### config.mk
export PLATFORM = ihp-sg13g2
export DESIGN_NAME = mem_stage
export DESIGN_NICKNAME = d
export VERILOG_FILES = /design/src/rtl/mem_pkg.sv /design/src/rtl/mem_wb_lane_reg.sv /design/src/rtl/mem_stage.sv
export SDC_FILE = /design/constraint.sdc
export NUM_CORES = 1
export LEC_CHECK = 0
export ABC_AREA = 1
export BUFFER_PORTS_ARGS = -buffer_cell sg13g2_buf_2
export CORE_MARGIN = 17
export CORE_UTILIZATION = 44
export DETAILED_ROUTE_END_ITERATION = 8
export PLACE_DENSITY = 0.78
export SKIP_CTS_REPAIR_TIMING = 1
export SYNTH_ARGS = -nofsm -noshare
export SYNTH_HDL_FRONTEND = slang
export SYNTH_SLANG_ARGS = --single-unit
### constraint.sdc
create_clock -name CLK -period 3.6 [get_ports CLK]
set_clock_uncertainty 0.15 [all_clocks]
set_input_delay 0 -clock CLK [delete_from_list [all_inputs] [get_ports CLK]]
set_output_delay 0 -clock CLK [all_outputs]
set_load 0.03 [all_outputs]
### src/rtl/mem_pkg.sv
// Shared definitions for the dual-lane memory-access stage: widths, FSM
// state encoding and the per-lane MEM/WB pipe-register bundle.
package mem_pkg;

    localparam int DATA_WIDTH = 32;
    localparam int ADDR_WIDTH = 32;
    localparam int REG_BITS   = 5;

    typedef enum logic [1:0] {
        IDLE = 2'd0,
        ACC1 = 2'd1,
        ACC2 = 2'd2,
        DONE = 2'd3
    } mem_state_e;

    typedef struct packed {
        logic [DATA_WIDTH-1:0] alu_result;
        logic [DATA_WIDTH-1:0] data_input;
        logic [REG_BITS-1:0]   write_register;
        logic                  mem_to_reg;
        logic                  do_writeback;
    } mem_wb_lane_t;

    // Sub-word accesses are not supported, so the byte offset is dropped.
    function automatic logic [ADDR_WIDTH-1:0] word_align(input logic [ADDR_WIDTH-1:0] addr);
        return {addr[ADDR_WIDTH-1:2], 2'b00};
    endfunction

endpackage

### src/rtl/mem_wb_lane_reg.sv
// One lane of the MEM/WB pipe register; loads the lane bundle every cycle,
// or an all-zero bubble when bubble is high.
module mem_wb_lane_reg
    import mem_pkg::*;
(
    input  logic         clk,
    input  logic         rst,
    input  logic         bubble,
    input  mem_wb_lane_t lane_in,
    output mem_wb_lane_t lane_q
);

    mem_wb_lane_t lane_d;

    always_comb begin
        lane_d = lane_in;
        if (bubble) begin
            lane_d = '0;
        end
    end

    always_ff @(posedge clk or posedge rst) begin
        if (rst) begin
            lane_q <= '0;
        end else begin
            lane_q <= lane_d;
        end
    end

endmodule

### src/rtl/mem_stage.sv
// Dual-lane memory-access stage: serialises lane 1 then lane 2 through one
// shared data-memory port and feeds the MEM/WB pipe register.
module mem_stage
    import mem_pkg::*;
(
    input  logic                  CLK,
    input  logic                  RESET,
    input  logic [DATA_WIDTH-1:0] aluResult1,
    input  logic [DATA_WIDTH-1:0] aluResult2,
    input  logic [DATA_WIDTH-1:0] storeData1,
    input  logic [DATA_WIDTH-1:0] storeData2,
    input  logic [REG_BITS-1:0]   writeRegister1,
    input  logic [REG_BITS-1:0]   writeRegister2,
    input  logic                  MemRead1,
    input  logic                  MemRead2,
    input  logic                  MemWrite1,
    input  logic                  MemWrite2,
    input  logic                  MemtoReg1,
    input  logic                  MemtoReg2,
    input  logic                  do_writeback1,
    input  logic                  do_writeback2,
    input  logic                  valid1,
    input  logic                  valid2,
    output logic                  stall,
    output logic                  dmem_req,
    output logic                  dmem_we,
    output logic [ADDR_WIDTH-1:0] dmem_addr,
    output logic [DATA_WIDTH-1:0] dmem_wdata,
    input  logic [DATA_WIDTH-1:0] dmem_rdata,
    input  logic                  dmem_ready,
    output logic [DATA_WIDTH-1:0] aluResult1_PR,
    output logic [DATA_WIDTH-1:0] aluResult2_PR,
    output logic [DATA_WIDTH-1:0] Data_input1_PR,
    output logic [DATA_WIDTH-1:0] Data_input2_PR,
    output logic [REG_BITS-1:0]   writeRegister1_PR,
    output logic [REG_BITS-1:0]   writeRegister2_PR,
    output logic                  MemtoReg1_PR,
    output logic                  MemtoReg2_PR,
    output logic                  do_writeback1_PR,
    output logic                  do_writeback2_PR,
    output mem_state_e            state_dbg
);

    // Memory handshake: dmem_req, dmem_we, dmem_addr and dmem_wdata stay
    // stable from the first request cycle until the cycle dmem_ready is high;
    // that cycle completes the access and dmem_rdata is sampled in it.
    // dmem_ready without dmem_req is ignored.

    mem_state_e            state_q, state_d;
    logic [DATA_WIDTH-1:0] buf1_q, buf1_d;
    logic [DATA_WIDTH-1:0] buf2_q, buf2_d;
    logic                  need1, need2;
    mem_wb_lane_t          lane1_in, lane2_in;
    mem_wb_lane_t          lane1_q, lane2_q;

    assign need1     = valid1 & (MemRead1 | MemWrite1);
    assign need2     = valid2 & (MemRead2 | MemWrite2);
    assign state_dbg = state_q;

    always_ff @(posedge CLK or posedge RESET) begin
        if (RESET) begin
            state_q <= IDLE;
        end else begin
            state_q <= state_d;
        end
    end

    always_comb begin
        state_d = state_q;
        case (state_q)
            IDLE: begin
                if (need1) begin
                    state_d = ACC1;
                end else if (need2) begin
                    state_d = ACC2;
                end
            end
            ACC1: begin
                if (dmem_ready) begin
                    state_d = need2 ? ACC2 : DONE;
                end
            end
            ACC2: begin
                if (dmem_ready) begin
                    state_d = DONE;
                end
            end
            DONE:    state_d = IDLE;
            default: state_d = IDLE;
        endcase
    end

    always_comb begin
        stall      = 1'b0;
        dmem_req   = 1'b0;
        dmem_we    = 1'b0;
        dmem_addr  = '0;
        dmem_wdata = '0;
        case (state_q)
            IDLE: stall = need1 | need2;
            ACC1: begin
                stall      = 1'b1;
                dmem_req   = 1'b1;
                dmem_we    = MemWrite1;
                dmem_addr  = word_align(aluResult1[ADDR_WIDTH-1:0]);
                dmem_wdata = storeData1;
            end
            ACC2: begin
                stall      = 1'b1;
                dmem_req   = 1'b1;
                dmem_we    = MemWrite2;
                dmem_addr  = word_align(aluResult2[ADDR_WIDTH-1:0]);
                dmem_wdata = storeData2;
            end
            default: ;
        endcase
    end

    // A store also clears its buffer so no stale load data reaches write-back.
    always_comb begin
        buf1_d = buf1_q;
        buf2_d = buf2_q;
        if (state_q == ACC1 && dmem_ready) begin
            buf1_d = MemWrite1 ? '0 : dmem_rdata;
        end
        if (state_q == ACC2 && dmem_ready) begin
            buf2_d = MemWrite2 ? '0 : dmem_rdata;
        end
    end

    always_ff @(posedge CLK or posedge RESET) begin
        if (RESET) begin
            buf1_q <= '0;
            buf2_q <= '0;
        end else begin
            buf1_q <= buf1_d;
            buf2_q <= buf2_d;
        end
    end

    always_comb begin
        lane1_in.alu_result     = aluResult1;
        lane1_in.data_input     = (state_q == DONE && need1) ? buf1_q : '0;
        lane1_in.write_register = writeRegister1;
        lane1_in.mem_to_reg     = MemtoReg1;
        lane1_in.do_writeback   = do_writeback1 & valid1;
        lane2_in.alu_result     = aluResult2;
        lane2_in.data_input     = (state_q == DONE && need2) ? buf2_q : '0;
        lane2_in.write_register = writeRegister2;
        lane2_in.mem_to_reg     = MemtoReg2;
        lane2_in.do_writeback   = do_writeback2 & valid2;
    end

    // The pipe register takes a bubble exactly while upstream is stalled.
    mem_wb_lane_reg u_lane1 (
        .clk     (CLK),
        .rst     (RESET),
        .bubble  (stall),
        .lane_in (lane1_in),
        .lane_q  (lane1_q)
    );

    mem_wb_lane_reg u_lane2 (
        .clk     (CLK),
        .rst     (RESET),
        .bubble  (stall),
        .lane_in (lane2_in),
        .lane_q  (lane2_q)
    );

    assign aluResult1_PR     = lane1_q.alu_result;
    assign Data_input1_PR    = lane1_q.data_input;
    assign writeRegister1_PR = lane1_q.write_register;
    assign MemtoReg1_PR      = lane1_q.mem_to_reg;
    assign do_writeback1_PR  = lane1_q.do_writeback;
    assign aluResult2_PR     = lane2_q.alu_result;
    assign Data_input2_PR    = lane2_q.data_input;
    assign writeRegister2_PR = lane2_q.write_register;
    assign MemtoReg2_PR      = lane2_q.mem_to_reg;
    assign do_writeback2_PR  = lane2_q.do_writeback;

endmodule
==> results of run 1 <==
==> final timing paths <==
| kind | start | to | slack (ns) |
|---|---|---|---|
| hold reg to reg | buf2_q[31] | u_lane2.lane_q[38] | 0.12 |
| setup reg to reg | state_dbg[1] | buf1_q[21] | 1.56 |
| max in group asynchronous | RESET | buf1_q[17] | 1.96 |
| setup / recovery | state_dbg[1] | buf1_q[21] | 1.56 |
| min in group asynchronous | RESET | u_lane2.lane_q[31] | 0.17 |
| hold / removal | MemRead2 | state_dbg[0] | 0.05 |
==> cell usage after synthesis <==
cell      number
a21oi_1        2
a21oi_2        1
buf_1          8
buf_16         2
buf_2         22
buf_4         12
buf_8          7
dfrbpq_1     208
inv_1        133
inv_2          2
nand2_1       74
nand2_2        4
nand2b_1       1
nand3_1       66
nor2_1        89
nor2_2        12
nor2b_1       48
nor2b_2        2
o21ai_1      128
tielo          1
==> worst max-delay path: cells and delay by family (launching register included) <==
| family | cells | cell delay [ns] |
|---|---|---|
| buffers and inverters | 5 | 1.06 |
| AOI/OAI and AO/OA | 1 | 0.04 |
| DFF | 1 | 0.23 |
| and+or+nand+nor | 3 | 0.44 |
==> state kept, by name, indices dropped and copies added, names as in the netlist <==
register        flops
buf1_q             32
state_dbg           2
buf2_q             32
u_lane1.lane_q     71
u_lane2.lane_q     71
==> cells by family after synthesis <==
logic type,after synthesis,share of synthesized area [%]
AOI/OAI and AO/OA,131,7.83
buffers and inverters,186,9.36
DFF,208,66.8
other,1,0.0476
and+or+nand+nor,296,15.9
==> through the flow <==
| step | utilization [%] | instance area, um^2 |
|---|---|---|
| 2_1_floorplan | - | 15300 |
| 3_3_place_gp | 55.9 | 18800 |
| 3_5_place_dp | 55.9 | 18800 |
| 4_1_cts | 60.0 | 20200 |
| 5_1_grt | 66.0 | 22300 |
| 6_report | 66.0 | 22300 |
==> layout make-up <==
type	instances	area, um^2
Multi-Input combinational cell	427	3620
Clock buffer	33	1390
Inverter	135	740
Timing Repair Buffer	615	6300
Fill cell	1413	11500
Sequential cell	208	10200
Tie cell	2	14.5
==> metal layers <==
layer	global-route usage [%]	part of all wire, %
Metal5	0	0.092
Metal4	0.0543	6.5
Metal3	17.4	44
Metal2	23.7	49
==> placed cells by master, fill, tap and decap left out, types with 3 or more instances in the layout <==
master,synthesis,routed
nand2_1,74,74
o21ai_1,128,128
buf_2,22,392
nor2_2,12,12
nor2b_1,48,48
buf_1,8,99
buf_8,7,5
dlygate4sd3_1,0,124
inv_1,133,132
dfrbpq_1,208,208
nand2_2,4,4
buf_16,2,28
inv_2,2,3
nand3_1,66,66
nor2_1,89,89
==> report_power, final <==
group          total (mW)  internal, mW  switching [mW]
clock network        1.87          1.22           0.646
logic                2.47         0.775            1.70
registers            4.12          4.00           0.115
==> flow_summary.json, run 1 <==
{
  "ant_nets": 0,
  "syn-instance-count": 822,
  "fmax_mhz": 491,
  "synth_area_um2": 15200,
  "ys_seq_elements": 208,
  "outcome": "finished clean",
  "hpwlAfterDp_um": 31700,
  "wl_per_cell_um": 32.2,
  "crit_type": "reg -> reg",
  "initial_core_util_pct": 45.2,
  "grt_usage_pct": 10.1,
  "period_share_pct": 56.5,
  "nets": 1603,
  "yosysTopAreaCellShare_pct": 66.8,
  "drc": 0,
  "yosysSeqAreaShare_pct": 66.8,
  "synth.avg_cell_area_um2": 18.5,
  "gp_congestion": 0.641,
  "crit_path_cell_trace": "inv_1, nand2_2, nor2_1, buf_1, buf_1, buf_1, nand3_1, dlygate4sd3_1, o21ai_1",
  "die_area_um2": 48500,
  "portBuffers": 391,
  "yosys.area.top_type": "dfrbpq_1",
  "via_per_inst": 5.81,
  "totalWireLength_um": 45700,
  "hp-class": "in -> reg",
  "cts_tree": "done",
  "final_cell_count_no_fill": 1420,
  "yosys.cell_types.count": 20,
  "maxSlewViolCount": 0,
  "cts_buffers": 31,
  "htreeDepth": 2,
  "synth_area_leaders": "dfrbpq_1 (67%), o21ai_1 (7.6%), inv_1 (4.7%), nor2_1 (4.2%), nand3_1 (3.9%)",
  "cpPeakStageDelay_ns": 0.40,
  "total_power_mw": 8.46,
  "clock_sinks": 208,
  "min_path_cells": 7,
  "cpMostUsedCell": "buf_1",
  "ir_drop_uv": 5620,
  "clock_latency_ns": 0.30,
  "num_vias": 8249,
  "worstPathRequired_ns": 3.61,
  "p_per_area_nw_per_um2": 380,
  "synth_warnings": 1,
  "cpMaxStageDelayCell": "dlygate4sd3_1",
  "first_global_vias": 7332,
  "antenna_found_initial": 0,
  "drtIter0Drc": 670,
  "grt_max_degree": 9,
  "cts-root-buf": "buf_8",
  "wl_metal2_um": 22500,
  "max-cap-violations": 0,
  "metal4_length_um": 2950,
  "nWellTaps": 0,
  "layout_setup_ws_ns": 1.56,
  "coreArea_um2": 33700,
  "place_inst": 1263,
  "die_height_um": 220,
  "setup_viol": 0,
  "clkSlewWorstSetupHoldPaths_ns": 0.03,
  "slew_headroom_pct": 89.3,
  "first_pass_iters": 4,
  "startpoint_type": "register",
  "antennaDiodeCount": 0,
  "die_w_um": 220,
  "grt_pass1_wl_um": 55400,
  "worstPathArrival_ns": 2.05,
  "rsz0062_at_grt": "no",
  "hold_ws_ns": 0.0521,
  "dr_wl_metal3_um": 20200,
  "reg2reg_depth": 9,
  "dp_slack_ns": 1.84,
  "row_count": 48,
  "worstPathMaxFanout": 7,
  "end_kind": "register",
  "tns_ns": 0,
  "p_leak_nw": 943,
  "drive_gt1_share_pct": 31.5,
  "syn_to_final_growth_pct": 46.0,
  "hold_viol_final": 0,
  "finalCriticalPeriod_ns": 2.04,
  "tightest_slew_ns": 0.268,
  "boundaryPins": 394,
  "gr-total-overflow": 0,
  "clock_path_buffers": 3,
  "drv_fanout": 0
}
No activity file was read; power rests on OpenSTA's default activity.
==> inputs of run 2 (changes only) <==
--- a/config.mk
+++ b/config.mk
@@ -8,9 +8,9 @@
 export ABC_AREA = 1
 export BUFFER_PORTS_ARGS = -buffer_cell sg13g2_buf_2
 export CORE_MARGIN = 17
-export CORE_UTILIZATION = 44
+export CORE_UTILIZATION = 49
 export DETAILED_ROUTE_END_ITERATION = 8
-export PLACE_DENSITY = 0.78
+export PLACE_DENSITY = 0.83
 export SKIP_CTS_REPAIR_TIMING = 1
 export SYNTH_ARGS = -nofsm -noshare
 export SYNTH_HDL_FRONTEND = slang
==> constraint.sdc (replaced) <==
create_clock -name CLK -period 1.9 [get_ports CLK]
set_clock_uncertainty 0.15 [all_clocks]
set_input_delay 0 -clock CLK [delete_from_list [all_inputs] [get_ports CLK]]
set_output_delay 0 -clock CLK [all_outputs]
set_load 0.03 [all_outputs]
==> flow_summary.json, run 2 (synthesized netlist as in run 1, its figures left out) <==
{
  "outcome": "finished clean",
  "gp_congestion": 0.668,
  "hold_viol_final": 0,
  "clock_sinks": 208,
  "clock_latency_ns": 0.30,
  "end_kind": "output pin",
  "syn_to_final_growth_pct": 46.5,
  "grt_max_degree": 9,
  "cts-root-buf": "buf_8",
  "coreArea_um2": 30500,
  "fin_area_um2": 22300,
  "p_per_area_nw_per_um2": 724,
  "die_area_um2": 44300,
  "clkPwrFrac_pct": 22.1,
  "reg2reg_depth": 7,
  "max-cap-violations": 0,
  "tightest_slew_ns": 0.271,
  "initial_core_util_pct": 49.9,
  "drtIter0Drc": 836,
  "first_pass_iters": 5,
  "die_height_um": 210,
  "antenna_found_initial": 0,
  "internal-power_mw": 11.4,
  "placed_area_um2": 19000,
  "hpwlAfterDp_um": 31300,
  "hp-class": "in -> reg",
  "r2r_start": "state_dbg[0]",
  "ff2ff_setup_slack_ns": 0.35,
  "maxSlewViolCount": 0,
  "worstPathArrival_ns": 1.68,
  "hold_ws_ns": 0.0395,
  "totalWireLength_um": 47900,
  "startpoint_type": "register",
  "clock_path_buffers": 3,
  "portBuffers": 391,
  "drive_gt1_share_pct": 32.1,
  "top_regs": "u_lane1.lane_q: 71 flops, u_lane2.lane_q: 71 flops",
  "r2r_end": "buf1_q[14]",
  "row_count": 46,
  "die_w_um": 210,
  "worstPathRequired_ns": 1.75,
  "antennaDiodeCount": 0,
  "startpoint": "state_dbg[1]",
  "crit_type": "reg -> out",
  "slew_headroom_pct": 89.2,
  "setup_viol": 0,
  "p_comb_share_pct": 29.6,
  "cts_buffers": 31,
  "seqPwrFrac_pct": 48.3,
  "worstSetupEndpoint": "dmem_wdata[26]",
  "first_global_vias": 7232,
  "final_cell_mix": "buf_2 (401), dfrbpq_1 (208), inv_1 (132), o21ai_1 (128), dlygate4sd3_1 (121)",
  "drc": 0,
  "grt_pass1_wl_um": 55200,
  "nets": 1612,
  "nWellTaps": 0,
  "fmax_mhz": 547,
  "layout_commonest_cell": "buf_2",
  "clkSlewWorstSetupHoldPaths_ns": 0.03,
  "p_leak_nw": 745,
  "gr-total-overflow": 0,
  "ir_drop_uv": 23100,
  "worstPathMaxFanout": 8,
  "period_share_pct": 96.2,
  "finalCriticalPeriod_ns": 1.83,
  "dp_slack_ns": 0.362,
  "ant_nets": 0,
  "boundaryPins": 394,
  "num_vias": 8397,
  "switchingPower_mw": 4.77,
  "cts_tree": "done",
  "tns_ns": 0,
  "grt_usage_pct": 11.0,
  "htreeDepth": 2,
  "utilization_pct": 73.1,
  "via_per_inst": 5.88,
  "wl_per_cell_um": 33.5,
  "drv_fanout": 0,
  "layout_setup_ws_ns": 0.0720,
  "netSwitchingFraction_pct": 29.5
}
[run 2: changes by cell type in the layout (fill, tap and decap cells not counted), sizes merged]
cell	change
buf	+12
dlygate4sd3	-3
[run 2: worst min-delay path by stage]
stage,from,end,slack [ns],cells past startpoint
3_5_place_dp,aluResult2[1],u_lane2.lane_q[40],0.004,2
5_1_grt,writeRegister1[2],u_lane1.lane_q[4],0.07,3
6_report,MemRead2,state_dbg[0],0.04,8
3_3_place_gp,writeRegister1[1],u_lane1.lane_q[3],0.003,2
2_1_floorplan,valid1,u_lane1.lane_q[0],-0.06,2
4_1_cts,aluResult2[1],u_lane2.lane_q[40],-0.31,2
[run 2: critical path: stages, from the launching register on]
cell      delay (ns)
dfrbpq_1        0.24
inv_1           0.08
nand2_2         0.11
buf_4           0.16
buf_1           0.19
buf_1           0.16
buf_1           0.19
o21ai_1         0.11
buf_2           0.13
[run 2: area by class of cell]
cell class                      instances  area (um^2)
Clock buffer                           33         1390
Fill cell                            1139         8220
Inverter                              135          744
Multi-Input combinational cell        427         3620
Sequential cell                       208        10200
Tie cell                                2         14.5
Timing Repair Buffer                  624         6370
[run 2: per-stage QoR]
| step | power, mW | instances |
|---|---|---|
| 2_1_floorplan | 10.7 | 823 |
| 3_3_place_gp | 12.1 | 1275 |
| 3_5_place_dp | 12.2 | 1275 |
| 4_1_cts | 15.7 | 1308 |
| 5_1_grt | 16.6 | 1429 |
| 6_report | 16.2 | 1429 |
[run 2: routing by layer]
layer,global-route usage [%],vias to the layer above,routed length [um]
Metal1,-,3928,-
Metal2,26.3,3948,23600
Metal3,18.6,505,20700
Metal4,0.110,16,3440
Metal5,0,-,146
[run 2: power groups by stage]
stage               Combinational [mW]  Clock (mW)  Sequential [mW]
floorplan                         2.30           0             8.38
global placement                  4.28           0             7.79
detailed placement                4.36           0             7.83
CTS                               4.39        3.54             7.79
global route                      5.05        3.72             7.86
finish                            4.78        3.58             7.81
==> inputs of run 3 (changes only) <==
--- a/config.mk
+++ b/config.mk
@@ -6,9 +6,10 @@
 export NUM_CORES = 1
 export LEC_CHECK = 0
 export ABC_AREA = 1
-export BUFFER_PORTS_ARGS = -buffer_cell sg13g2_buf_2
+export BUFFER_PORTS_ARGS = -buffer_cell sg13g2_buf_4
 export CORE_MARGIN = 17
 export CORE_UTILIZATION = 49
+export CTS_CLUSTER_SIZE = 8
 export DETAILED_ROUTE_END_ITERATION = 8
 export PLACE_DENSITY = 0.83
 export SKIP_CTS_REPAIR_TIMING = 1
==> flow_summary.json, run 3 (synthesized netlist as in run 1, its figures left out) <==
{
  "clock_path_buffers": 3,
  "regArea_um2": 10200,
  "grt_max_degree": 9,
  "nWellTaps": 0,
  "startpoint_type": "register",
  "dp_slack_ns": 0.443,
  "via_per_inst": 5.83,
  "cts_buffers": 31,
  "totalWireLength_um": 49800,
  "drv_fanout": 0,
  "max-cap-violations": 0,
  "utilization_pct": 80.4,
  "final_cell_count_no_fill": 1435,
  "first_global_vias": 7404,
  "min_path_cells": 4,
  "boundaryPins": 394,
  "drtIter0Drc": 671,
  "htreeDepth": 2,
  "nets": 1618,
  "placed_area_um2": 21100,
  "slew_headroom_pct": 90.1,
  "p_leak_nw": 677,
  "clkSlewWorstSetupHoldPaths_ns": 0.03,
  "cts_tree": "done",
  "fin_area_um2": 24600,
  "hold_viol_final": 0,
  "hp-class": "in -> out",
  "layout_setup_ws_ns": 0.110,
  "drc": 0,
  "worstPathMaxFanout": 8,
  "finalCriticalPeriod_ns": 1.79,
  "syn_to_final_growth_pct": 61.1,
  "p_per_area_nw_per_um2": 689,
  "multi_input_area_um2": 3620,
  "end_kind": "output pin",
  "die_area_um2": 44300,
  "row_count": 46,
  "clock_latency_ns": 0.29,
  "total_power_mw": 16.9,
  "initial_core_util_pct": 49.9,
  "worstPathRequired_ns": 1.75,
  "antenna_found_initial": 0,
  "top_regs": "u_lane1.lane_q: 71 flops, u_lane2.lane_q: 71 flops",
  "tns_ns": 0,
  "fillers": 949,
  "gr-total-overflow": 0,
  "crit_type": "reg -> out",
  "grt_usage_pct": 11.7,
  "die_w_um": 210,
  "final_cell_mix": "buf_4 (392), dfrbpq_1 (208), inv_1 (132), o21ai_1 (128), dlygate4sd3_1 (127)",
  "layout_commonest_cell": "buf_4",
  "period_share_pct": 94.2,
  "clock_sinks": 208,
  "drive_gt1_share_pct": 31.6,
  "place_inst": 1275,
  "tightest_slew_ns": 0.248,
  "antennaDiodeCount": 0,
  "coreArea_um2": 30500,
  "die_height_um": 210,
  "fmax_mhz": 559,
  "first_pass_iters": 4,
  "grt_pass1_wl_um": 58200,
  "hpwlAfterDp_um": 33100,
  "ir_drop_uv": 8980,
  "setup_viol": 0,
  "outcome": "finished clean",
  "wl_per_cell_um": 34.7,
  "worstPathArrival_ns": 1.64,
  "reg2reg_depth": 7,
  "num_vias": 8359,
  "hold_ws_ns": 0.0832,
  "maxSlewViolCount": 0,
  "gp_congestion": 0.674,
  "portBuffers": 391,
  "cts-root-buf": "buf_8",
  "ant_nets": 0
}
## run 3: changes by cell type in the layout (fill, tap and decap cells not counted), sizes merged
cell	before	now
dlygate4sd3	121	127
## run 3: critical path: stages, from the launching register on
cell	delay, ns
dfrbpq_1	0.24
inv_1	0.08
nand2_2	0.10
buf_1	0.23
buf_1	0.25
buf_1	0.23
o21ai_1	0.11
buf_4	0.11
## run 3: metal layers
layer / global-route usage [%] / up-vias / routed length, um
Metal5: 0 / - / 33
Metal4: 0.240 / 9 / 2730
Metal3: 20.0 / 421 / 21800
Metal2: 27.4 / 3990 / 25300
Metal1: - / 3939 / -
## run 3: cell type report
| class | count | share of cell area, % |
|---|---|---|
| flip-flops and latches | 208 | 41.5 |
| clock buffers | 33 | 5.65 |
| multi-input cells | 427 | 14.7 |
| repair buffers | 630 | 35.0 |
| inverters | 135 | 3.03 |
| tie cells | 2 | 0.0591 |
## run 3: worst paths after layout
kind                                 from            endpoint  slack [ns]
setup / recovery             state_dbg[1]       dmem_wdata[2]        0.11
setup reg to reg             state_dbg[0]          buf1_q[16]        0.18
min in group asynchronous           RESET   u_lane2.lane_q[9]        0.28
hold reg to reg                buf1_q[18]  u_lane1.lane_q[25]        0.13
max in group asynchronous           RESET  u_lane1.lane_q[59]        0.75
hold / removal             storeData2[26]      dmem_wdata[26]        0.08
## run 3: report_power, final
| group | internal, mW | switching, mW |
|---|---|---|
| clock | 2.32 | 1.26 |
| sequential | 7.58 | 0.264 |
| combinational | 2.12 | 3.36 |
| total | 12.0 | 4.88 |
